`src/rtl/thermo_sample_ctrl.sv`:
```
// rtl/thermo_sample_ctrl.sv - periodic sampling and hysteresis controller
// Sequencer issues ld/st strobes, captures temp, and drives heat/cool demands.
module thermo_sample_ctrl #(
  parameter int unsigned PERIOD = 8,
  parameter int unsigned HYST   = 1,
  parameter int unsigned JUMP   = 6
) (
  input  logic       clk,
  input  logic       clr_n,
  input  logic       en,
  input  logic [3:0] temp,
  input  logic [3:0] setpt,
  input  logic [1:0] mode,
  output logic       ld,
  output logic       st,
  output logic [3:0] temp_q,
  output logic       heat,
  output logic       cool,
  output logic       busy,
  output logic       fault
);

  typedef enum logic [2:0] {
    S_IDLE  = 3'd0,
    S_WAIT  = 3'd1,
    S_LOAD  = 3'd2,
    S_EVAL  = 3'd3,
    S_STORE = 3'd4
  } state_t;

  localparam logic [7:0] PERIOD_M1 = 8'(PERIOD - 1);
  localparam logic [4:0] HYST5     = 5'(HYST);
  localparam logic [4:0] JUMP5     = 5'(JUMP);

  state_t     state_q, state_d;
  logic [7:0] cnt_q, cnt_d;

  logic       ld_q, ld_d;
  logic       st_q, st_d;
  logic       busy_q, busy_d;
  logic [3:0] cap_q, cap_d;
  logic [3:0] prev_q, prev_d;
  logic       valid_q, valid_d;
  logic       heat_q, heat_d;
  logic       cool_q, cool_d;
  logic       fault_q, fault_d;
  logic       heat_n_q, heat_n_d;
  logic       cool_n_q, cool_n_d;
  logic       jump_q, jump_d;

  logic [4:0] t5, s5, p5, diff5;
  logic       heat_rule, cool_rule;

  always_ff @(posedge clk) begin
    if (!clr_n) begin
      state_q <= S_IDLE;
      cnt_q   <= 8'd0;
    end else begin
      state_q <= state_d;
      cnt_q   <= cnt_d;
    end
  end

  always_comb begin
    state_d = state_q;
    cnt_d   = cnt_q;
    case (state_q)
      S_IDLE: begin
        if (en) begin
          state_d = S_WAIT;
          cnt_d   = 8'd0;
        end
      end
      S_WAIT: begin
        // dropping en wins over period expiry
        if (!en) begin
          state_d = S_IDLE;
          cnt_d   = 8'd0;
        end else if (cnt_q == PERIOD_M1) begin
          state_d = S_LOAD;
          cnt_d   = 8'd0;
        end else begin
          cnt_d = cnt_q + 8'd1;
        end
      end
      S_LOAD:  state_d = S_EVAL;
      S_EVAL:  state_d = S_STORE;
      S_STORE: begin
        state_d = en ? S_WAIT : S_IDLE;
        cnt_d   = 8'd0;
      end
      default: begin
        state_d = S_IDLE;
        cnt_d   = 8'd0;
      end
    endcase
  end

  // Widen to 5 bits so setpt+HYST and temp+HYST never wrap.
  always_comb begin
    t5 = {1'b0, cap_q};
    s5 = {1'b0, setpt};
    p5 = {1'b0, prev_q};
    diff5 = (t5 >= p5) ? (t5 - p5) : (p5 - t5);

    heat_rule = heat_q;
    if ((t5 + HYST5) < s5)
      heat_rule = 1'b1;
    else if (t5 >= s5)
      heat_rule = 1'b0;

    cool_rule = cool_q;
    if (t5 > (s5 + HYST5))
      cool_rule = 1'b1;
    else if (t5 <= s5)
      cool_rule = 1'b0;
  end

  always_comb begin
    ld_d     = (state_q == S_LOAD);
    st_d     = (state_q == S_STORE);
    busy_d   = (state_q == S_LOAD) || (state_q == S_EVAL) || (state_q == S_STORE);
    cap_d    = cap_q;
    prev_d   = prev_q;
    valid_d  = valid_q;
    heat_d   = heat_q;
    cool_d   = cool_q;
    fault_d  = fault_q;
    heat_n_d = heat_n_q;
    cool_n_d = cool_n_q;
    jump_d   = jump_q;
    case (state_q)
      S_LOAD: begin
        cap_d  = temp;
        prev_d = cap_q;
      end
      S_EVAL: begin
        jump_d = valid_q && (diff5 >= JUMP5);
        case (mode)
          2'b01: begin
            heat_n_d = heat_rule;
            cool_n_d = 1'b0;
          end
          2'b10: begin
            heat_n_d = 1'b0;
            cool_n_d = cool_rule;
          end
          2'b11: begin
            heat_n_d = heat_rule;
            cool_n_d = cool_rule;
          end
          default: begin
            heat_n_d = 1'b0;
            cool_n_d = 1'b0;
          end
        endcase
      end
      S_STORE: begin
        // a fault, new or old, blanks both demands
        fault_d = fault_q | jump_q;
        heat_d  = fault_d ? 1'b0 : heat_n_q;
        cool_d  = fault_d ? 1'b0 : cool_n_q;
        valid_d = 1'b1;
      end
      default: ;
    endcase
  end

  always_ff @(posedge clk) begin
    if (!clr_n) begin
      ld_q     <= 1'b0;
      st_q     <= 1'b0;
      busy_q   <= 1'b0;
      cap_q    <= 4'd0;
      prev_q   <= 4'd0;
      valid_q  <= 1'b0;
      heat_q   <= 1'b0;
      cool_q   <= 1'b0;
      fault_q  <= 1'b0;
      heat_n_q <= 1'b0;
      cool_n_q <= 1'b0;
      jump_q   <= 1'b0;
    end else begin
      ld_q     <= ld_d;
      st_q     <= st_d;
      busy_q   <= busy_d;
      cap_q    <= cap_d;
      prev_q   <= prev_d;
      valid_q  <= valid_d;
      heat_q   <= heat_d;
      cool_q   <= cool_d;
      fault_q  <= fault_d;
      heat_n_q <= heat_n_d;
      cool_n_q <= cool_n_d;
      jump_q   <= jump_d;
    end
  end

  assign ld     = ld_q;
  assign st     = st_q;
  assign busy   = busy_q;
  assign temp_q = cap_q;
  assign heat   = heat_q;
  assign cool   = cool_q;
  assign fault  = fault_q;

endmodule

```
`config.mk`:
```
export PLATFORM = ihp-sg13g2
export DESIGN_NAME = thermo_sample_ctrl
export DESIGN_NICKNAME = d
export VERILOG_FILES = /design/src/rtl/thermo_sample_ctrl.sv
export SDC_FILE = /design/constraint.sdc
export NUM_CORES = 1
export LEC_CHECK = 0
export BUFFER_PORTS_ARGS = -buffer_cell sg13g2_buf_2
export CAP_MARGIN = 30
export CORE_MARGIN = 20
export CORE_UTILIZATION = 59
export CTS_CLUSTER_SIZE = 7
export DETAILED_ROUTE_END_ITERATION = 12
export GPL_ROUTABILITY_DRIVEN = 0
export GPL_TIMING_DRIVEN = 0
export PLACE_DENSITY = 0.88
export SLEW_MARGIN = 10
export SYNTH_ARGS = -nofsm -noshare
export SYNTH_HDL_FRONTEND = slang
export SYNTH_SLANG_ARGS = --single-unit
```
`constraint.sdc`:
```
create_clock -name clk -period 2.4 [get_ports clk]
set_input_delay 0.24 -clock clk [delete_from_list [all_inputs] [get_ports clk]]
set_output_delay 0.24 -clock clk [all_outputs]
set_load 0.005 [all_outputs]
```
Yosys cells after proc, flatten, opt, wreduce, memory -nomap -nowiden
Index checks and enable logic that the tools add are counted.
{ "word_totals": {"register_bits": 29, "latch_bits": 0, "ram_bits": 0, "mem_bits_ro": 0, "out_inout_bits": 10, "memories": 0} }
{ "classes": {"n_addsub": 5, "multipliers": 0, "n_div": 0, "magnitude_cmp": 6, "n_eq_ne": 10, "n_shift": 0, "muxes": 18, "bitwise_logic": 2, "n_reduce_logical": 9} }
{ "op_table": {"columns": ["operator", "count"], "rows": [
  ["$mux W8", 3],
  ["$pmux W8 S3", 1],
  ["$pmux W3 S5", 1],
  ["$add A4 B1 Y5 const B", 2],
  ["$sub A4 B4 Y5", 2],
  ["$mux W1", 9],
  ["$mux W3", 3],
  ["$add A8 B1 Y8 const B", 1],
  ["$eq A8 B3 Y1 const B", 1],
  ["$ge A4 B4 Y1", 2],
  ["$eq A3 B2 Y1 const B", 2],
  ["$reduce_or A2 Y1", 3],
  ["$ge A5 B3 Y1 const B", 1],
  ["$gt A4 B5 Y1", 1],
  ["$lt A5 B4 Y1", 1],
  ["$mux W5", 1],
  ["$eq A2 B2 Y1 const B", 2],
  ["$le A4 B4 Y1", 1],
  ["$reduce_and A2 Y1", 2],
  ["$eq A3 B1 Y1 const B", 1],
  ["$eq A3 B3 Y1 const B", 1],
  ["$logic_not A3 Y1", 1],
  ["$ne A3 B3 Y1 const B", 1],
  ["$eq A2 B1 Y1 const B", 1],
  ["5 further kinds", 6]
]} }

Depth between registers and ports, before layout
Gate-level depths: netlist of run 1.
{ "depth": {"depth_word": 4, "depth_mapped": 8} }

Worst setup path after synthesis of run 1
Ideal clock, no wire load.
{ "synth_path": {"kind": "register -> register", "from": "reg prev_q[0]", "to": "reg jump_q", "arrival_time_ns": 1.055, "required_time_ns": 2.283, "slack_ns": 1.228, "stages_incl_launch_ff": 8, "n_path_buf": 0, "cell_sequence": "dfrbpq_1 nor2b_2 a221oi_1 o21ai_1 o21ai_1 mux2_1 a221oi_1 a21o_1"} }
{ "synth_via": {"elab_chain_len": 4, "word_cells_on_any_way": 6} }
{ "synth_lines": {"columns": ["item", "line_no", "text"], "rows": [
  ["start, declared", "42", "logic [3:0] prev_q, prev_d;"],
  ["start signal, assigned", "188", "prev_q <= prev_d;"],
  ["$sub A4 B4 Y5 / $ge A4 B4 Y1 (equally long branches)", "104", "diff5 = (t5 >= p5) ? (t5 - p5) : (p5 - t5);"],
  ["$mux W5 (*)", "104", null],
  ["$ge A5 B3 Y1 (*)", "138", "jump_d = valid_q && (diff5 >= JUMP5);"],
  ["$logic_and A1 B1 Y1 (*)", "138", null],
  ["end signal, assigned", "195", "jump_q <= jump_d;"],
  ["end, declared", "49", "logic jump_q, jump_d;"]
]} }
Mark *: on every way between the ends. The rest lies on a longest branch, timed or not.
A chain may end at the register's enable or synchronous reset.

Worst setup path after layout of run 1
{ "layout_path": {"from": "reg cap_q[1], in the netlist temp_q[1]", "to": "reg jump_q"} }
{ "layout_via": {"elab_chain_len": 4, "word_cells_on_any_way": 6} }
{ "layout_lines": {"columns": ["item", "line_no", "text"], "rows": [
  ["start, declared", "41", "logic [3:0] cap_q, cap_d;"],
  ["start signal, assigned", "187", "cap_q <= cap_d;"],
  ["$sub A4 B4 Y5 / $ge A4 B4 Y1 (equally long branches)", "104", null],
  ["$mux W5 (*)", "104", null],
  ["$ge A5 B3 Y1 (*)", "138", null],
  ["$logic_and A1 B1 Y1 (*)", "138", null]
]} }
Marks and branches as above.

==> results of run 1 <==
## worst min-delay path by stage
stage,end,start,slack [ns]
2_1_floorplan,cool_n_q,cool_n_q,0.27
3_3_place_gp,heat_n_q,heat_n_q,0.29
3_5_place_dp,fault,fault,0.29
4_1_cts,temp_q[0],temp[0],0.19
5_1_grt,temp_q[0],temp[0],0.17
6_report,temp_q[0],temp[0],0.19
## cell families after synthesis
group,count (synthesis),synth area share [%]
and+or+nand+nor,101,27.0
AOI/OAI and AO/OA,65,19.3
DFF,29,43.1
buffers and inverters,19,4.73
xor gates and xnor gates,8,3.52
muxes,4,2.20
other,1,0.220
## worst reg2reg max path, stage by stage, from the launching register on
cell and delay [ns]:
dfrbpq_1 0.21, buf_8 0.09, buf_1 0.16, xnor2_1 0.28, and2_1 0.16, a22oi_1 0.06, mux2_1 0.13, o21ai_1 0.09
a221oi_1 0.05, a21o_1 0.13
## cell usage in the layout (no fill, tap or decap), types with 12 or more instances in the layout
master / count
inv_1: 13
tiehi: 29
buf_2: 24
a21oi_1: 25
nand2_1: 22
nand2b_1: 17
o21ai_1: 27
nor2_1: 16
buf_1: 12
dfrbpq_1: 29
## per-stage QoR
stage / instances / total power [mW] / util (%) / cell area, um2
floorplan: 255 / 0.725 / - / 3500
global placement: 277 / 0.745 / 69.2 / 3700
detailed placement: 285 / 0.749 / 70.3 / 3760
CTS: 297 / 1.00 / 73.1 / 3900
global route: 297 / 1.03 / 73.1 / 3900
finish: 297 / 0.999 / 73.1 / 3900
## layer usage
layer,GRT usage (%),part of all wire [%],vias to the layer above
Metal1,-,-,914
Metal2,16.8,52,765
Metal3,10.1,45,36
Metal4,0.0750,3.1,3
Metal5,0,0.40,-
## layout make-up
type                    count  area [um2]  share of cell area [%]
plain buffers               8        94.3                    2.42
clock buffers               9         131                    3.35
clock inverters             3        16.3                   0.418
inverters                  11        61.7                    1.58
multi-input cells         178        1710                    43.9
flip-flops and latches     29        1420                    36.4
tie cells                  29         210                    5.39
repair buffers             30         258                    6.60
## report_power, final
group	internal (mW)	total, mW	switching, mW
combinational	0.0314	0.0760	0.0447
sequential	0.664	0.668	0.00395
clock	0.140	0.255	0.115
## registers in the layout, indices dropped and copies added, names as in the netlist
signal and count:
cool_n_q 1, st 1, temp_q 4, valid_q 1, cnt_q 8, prev_q 4
fault 1, cool 1, busy 1, ld 1, state_q 3, heat 1
heat_n_q 1, jump_q 1
==> results.txt, run 1 <==
- The flow ran to the end, and the final reports show no timing, DRC or antenna violations.
- Number of nets in the final layout: 309
* Root buf cell: buf_4
- The initialized floorplan defines 19 standard-cell rows.
- Minimum setup slack among reg-to-reg paths: 0.91 ns
- Number of vias in the routed layout: 1,718
* Routed wire length: 5.74 mm
- Hold-fix buffer count after cts: 0
* Top fanout value on the critical path: 8
* Cell family with the largest share of critical-path delay: compound AO/OA/AOI/OAI gates
- Post-synth top cells: 29 x dfrbpq_1, 27 x o21ai_1, 25 x a21oi_1
* Share of layout cells above drive strength 1: 13.5%
* Slew @ Worst Pin: 0.438 ns
- CTS built an H-tree with a depth of 3.
- Metal2 wire length: 2.96 mm
- Minimum clock period: 1.49 ns
* DIE HEIGHT: 115 um
- The min-delay analysis places its worst path in the category primary input to flop.
- Tap cells: 0
- For this run, the leading register cell type out of synthesis is dfrbpq_1.
- Warnings, synthesis: 1
- Most used standard cell by instance count after synthesis: dfrbpq_1
- First-pass detailed-route iteration total: 4
* Setup crit start kind: flop
- Max-cap violations in this run came to 0.
- Critical Setup Path Class: flop to flop
- Leakage: 107 nW
- Estimated wirelength of the detail-placed design: 4.45 mm
- IO Pins: 23
* Gate count after technology mapping: 227
- Yosys attributes the largest share of cell area to dfrbpq_1 43%, o21ai_1 7.4%, a21oi_1 6.9%.
- Largest area contributor in the synthesized netlist: dfrbpq_1
- Using the TritonRoute via totals, the vias-per-cell ratio works out to 5.78.
* Total overflow reported by the global router: 0
* Slack of the critical path: 0.915 ns
- Core area: 5340 um2
* Max-fanout violation count: 0
* TritonCTS clock tree: done
* Detailed-routed wire length on Metal4: 176 um
* Worst-case hold slack: 0.194 ns
* Post-CTS Repair Setup Buffers: 0
- The critical path starts at temp_q[1].
* Pins Over Slew Limit: 0
- GR Util All Layers: 6.52%
- Longest individual stage delay on the worst path: 0.28 ns
- Ordered cell list for the critical path: buf_8 -> buf_1 -> xnor2_1 -> and2_1 -> a22oi_1 -> mux2_1 -> o21ai_1 -> a221oi_1 -> a21o_1
- Routed Antenna Nets: 0
* Maximum number of buffers from clock root to sink: 2
- Power per cell area: 256 nW/um2
- Counting cells, the worst reg-to-reg path comes to 9.
- The number of antenna diodes in the final layout is 0.
- In this run, synthesis produced a sequential element count of 29.
* CP Capture Type: flop
* Final worst-path cycle share: 61.9%
- Among all stages on the critical path, the largest delay is contributed by xnor2_1.
* Cell area after technology mapping: 3300 um2
- Counting instances, the worst hold path has a depth of 3.
- Entering global routing, the biggest net connects 9 pins.
- For this block, the initial DRC count from the detailed router was 86.
- Termination of the worst setup path: jump_q
- Measured along the x axis, the die boundary spans 115 um.
- In this run the critical register-to-register path is captured at jump_q.
* Number of buffers added by the clock tree synthesis step: 9
* Starting density of the core: 61.7%
- Synthesized area per cell: 14.5 um2
- Resized Gates After CTS: 0
- In this run, distinct cell masters in the synthesized netlist total 31.
- Dividing the detail-routed wire length by the instance count gives 19.3 um.
- Sinks on the clock net: 29
* Fraction of synthesized cell area taken by the top area cell type: 43.1%
- The share of the Yosys chip area taken by registers is 43.1%.
- STA puts the critical path data required time at 2.50 ns.
- Setup repair after global routing left no endpoint under its margin.
- After clock tree synthesis, the clock-pin slew on the worst setup and hold paths is 0.04 ns.
* Initial antenna violation count: 0
* Buffers added on ports: 22
* Origin of the critical flop-to-flop path: temp_q[1]
* Global-route wire length before repair: 9.27 mm
- Fillers: 259
- Arrival time at the worst endpoint: 1.59 ns
- Setup violations remaining at the end of the flow were counted as 0.
* Detailed-routed wire length on Metal3: 2.58 mm
* Setup TNS: 0 ns
- Die area: 13,200 um2
* Clock Latency Late Sink: 0.22 ns
- The area growth from synthesis to layout is 18.4%.
- For this run, the top clock speed supported by timing is 673 MHz.
- Number of gates on the worst path with buffers counted: 9
- Setup Skew: 0.00377 ns
- The final number of hold-violating endpoints came to 0.
- VDD IR max: 3.55 mV
* Pre-CTS worst setup slack: 0.962 ns
- Number of global-route vias before repair: 1,663
- Worst relative slew slack: 82.5%
- After detailed routing, the number of remaining DRC violations is 0.
- Sum of buffers and inverters on the critical path: 2
Note: power is estimated with default switching activity, not from simulation.
==> run 2: changes to the inputs <==
- CORE_UTILIZATION: 59 -> 53
- PLACE_DENSITY: 0.88 -> 0.84
- clock period: 2.4 -> 1.2 ns (I/O delays scaled with it)
==> results.txt, run 2 (synthesized netlist as in run 1, its figures left out) <==
* Run status: finished with violations
- The final reports fail on setup timing.
* Longest individual stage delay on the worst path: 0.20 ns (-0.08 ns)
- Sum of buffers and inverters on the critical path: 3 (+1)
- Cell family with the largest share of critical-path delay: compound AO/OA/AOI/OAI gates
- Number of nets in the final layout: 325 (+5.2%)
- The number of buffers created by CTS was 9 (unchanged).
- Share of layout cells above drive strength 1: 22.0% (+8.6 points)
* Slew @ Worst Pin: 0.448 ns (+0.0101 ns)
- Tap cells: 0 (unchanged)
* Global-route wire length before repair: 10.7 mm (+16%)
- Setup crit start kind: flop
* DIE HEIGHT: 119 um (+3.6%)
- TritonCTS built the clock tree.
- Setup repair after global routing could not meet its margin everywhere.
- The cell row count came to 20 (+1).
- Walking the worst path, the cells encountered are buf_8 -> buf_16 -> nor2b_2 -> buf_2 -> a21o_1 -> xnor2_1 -> a21o_1 -> a21oi_2 -> o21ai_1 -> a21o_1.
- The detailed-routing wirelength on Metal2 was 3.53 mm (+19%).
- The CTS sink count was 29 (unchanged).
- Setup Skew: 0.00363 ns (-0.000139 ns)
- H-tree Lvls: 3 (unchanged)
* Hold-fix buffer count after cts: 0 (unchanged)
- The number of placed I/O pins came to 23 (unchanged).
- Buffers added on ports: 22 (unchanged)
- The detailed-routed wire length on Metal3 was 2.74 mm (+6.5%).
* Die outline width: 119 um (+3.6%)
- The register with the most flip-flops in the final layout is cnt_q.
* First-iteration detailed-routing DRC count: 82 (-4.7%)
* Hold Violations, Final: 0 (unchanged)
- Final setup viols: 3 (+3)
- The top cell types in the final layout, fill and taps aside, are 29 x tiehi, 28 x buf_2, 27 x o21ai_1.
* Number of flip-flops under the largest register name: 8 (unchanged)
- Core area: 5910 um2 (+11%)
* Number of global-route vias before repair: 1,769 (+6.4%)
- On the critical path, the stage with the largest delay is an instance of dfrbpq_2.
- Number of vias in the routed layout: 1,858 (+8.1%)
* Maximum clock rate: 795 MHz (+18%)
- The worst setup path is captured at a flop.
- The via density per instance is 5.94 (+2.6%).
* Total power: 2.03 mW (+100%)
- The clock tree buffer depth came to 2 (unchanged).
- Max-fanout violation count: 0 (unchanged)
- Top fanout value on the critical path: 4 (-4)
* Pre-CTS worst setup slack: -0.258 ns (-1.22 ns)
- The critical path in this run is classified as flop to flop.
* Worst relative slew slack: 82.1% (-0.40 points)
* First-pass detailed-route iteration total: 4 (unchanged)
- The final HPWL from detailed placement came to 4.69 mm (+5.4%).
* Die area: 14,100 um2 (+7.3%)
- Top cell by count, worst path: a21o_1
- Pins Over Slew Limit: 0 (unchanged)
- The remaining antenna violation count was 0 (unchanged).
- The DRC violation count after routing was 0 (unchanged).
- Path category of the worst min-delay check: primary input to flop
- The wire length on Metal4 was 442 um (+150%).
- The shortest period the worst path allows was 1.26 ns (-0.227 ns).
- The tree is rooted in a buf_4.
- Starting density of the core: 55.7% (-6.0 points)
- The static leakage was 129 nW (+21%).
- The maximum ir drop on the vdd rail is 3.47 mV (-2.3%).
- The number of antenna violations at the first check in global routing came to 0 (unchanged).
* Diodes inserted: 0 (unchanged)
- The clock network latency to the later pin of the worst-skew pair came to 0.22 ns (about the same).
* Syn-to-layout area delta: 27.8%
- Required time of the worst setup path: 1.30 ns (-1.20 ns)
- Most frequent standard cell in the layout excluding fill and tap cells: tiehi
- Final worst-path cycle share: 105% (+43 points)
* Routed wire length: 6.72 mm (+17%)
- The average detailed-routed wire length per instance was 21.5 um (+11%).
* Fillers: 291 (+12%)
- Total overflow reported by the global router: 0 (unchanged)
- The number of violations of the max-capacitance limit is 0 (unchanged).
* Power per cell area: 482 nW/um2 (+89%)
* CTS clk-pin slew, worst paths: 0.04 ns (about the same)
* Slack of the critical path: -0.0581 ns (-0.973 ns)
- The total global routing track utilization came to 6.99% (+0.47 points).
- Pin count of the biggest net entering global routing: 9 (unchanged)
- The arrival time at the worst endpoint is 1.36 ns (-0.23 ns).
[run 2: cell count changes in the layout (fill, tap and decap cells not counted), sizes merged]
| cell | change |
|---|---|
| buf | +16 |
[run 2: repair_timing]
| item | CTS | global route |
|---|---|---|
| setup buffers | 14 | 4 |
| gates resized for setup | 23 | 17 |
| setup endpoints to repair | 10 | 12 |
| pin swaps | 10 | 7 |
[run 2: worst reg2reg max path, stage delays in order, from the launching register on]
cell and delay (ns):
dfrbpq_2 0.20, buf_8 0.09, buf_16 0.07, nor2b_2 0.06
buf_2 0.09, a21o_1 0.09, xnor2_1 0.10, a21o_1 0.13
a21oi_2 0.07, o21ai_1 0.12, a21o_1 0.13
[run 2: power breakdown]
part	total [mW]	internal (mW)	switching, mW
clock network	0.513	0.281	0.232
registers	1.34	1.33	0.00874
logic	0.182	0.0819	0.0996
[run 2: path summary, 6_finish.rpt]
check	startpoint	end	slack (ns)	cells past startpoint
worst max-delay path	temp_q[1]	jump_q	-0.06	10
worst min-delay path	temp[0]	temp_q[0]	0.08	3
worst max register to register	temp_q[1]	jump_q	-0.06	10
worst min register to register	heat_n_q	heat_n_q	0.30	2
[run 2: cell type report]
class | count | area, um2 | share of cell area, %
clock inverters | 3 | 16.3 | 0.388
tie cells | 29 | 210 | 5.00
clock buffers | 9 | 131 | 3.10
plain buffers | 6 | 79.8 | 1.89
inverters | 11 | 67.1 | 1.59
repair buffers | 48 | 488 | 11.6
flip-flops and latches | 29 | 1430 | 34.0
multi-input cells | 178 | 1790 | 42.5
[run 2: per-layer routing]
| metal | track usage [%] | vias to the layer above | share of wire, % |
|---|---|---|---|
| Metal2 | 18.7 | 839 | 53 |
| Metal5 | 0 | - | 0.015 |
| Metal1 | - | 949 | - |
| Metal4 | 0.273 | 2 | 6.6 |
| Metal3 | 10.1 | 68 | 41 |
[run 2: through the flow]
step / hold WS [ns] / setup TNS, ns / util, % / instance area [um2] / instances
final: 0.0778 / -0.0762 / 71.2 / 4210 / 313
after global routing: 0.0554 / -0.298 / 71.2 / 4210 / 313
after CTS: 0.0605 / -0.0833 / 69.5 / 4110 / 310
after detailed placement: 0.292 / -0.769 / 63.5 / 3760 / 285
after global placement: 0.285 / -0.142 / 62.5 / 3700 / 277
after floorplan: 0.205 / 0 / - / 3500 / 255
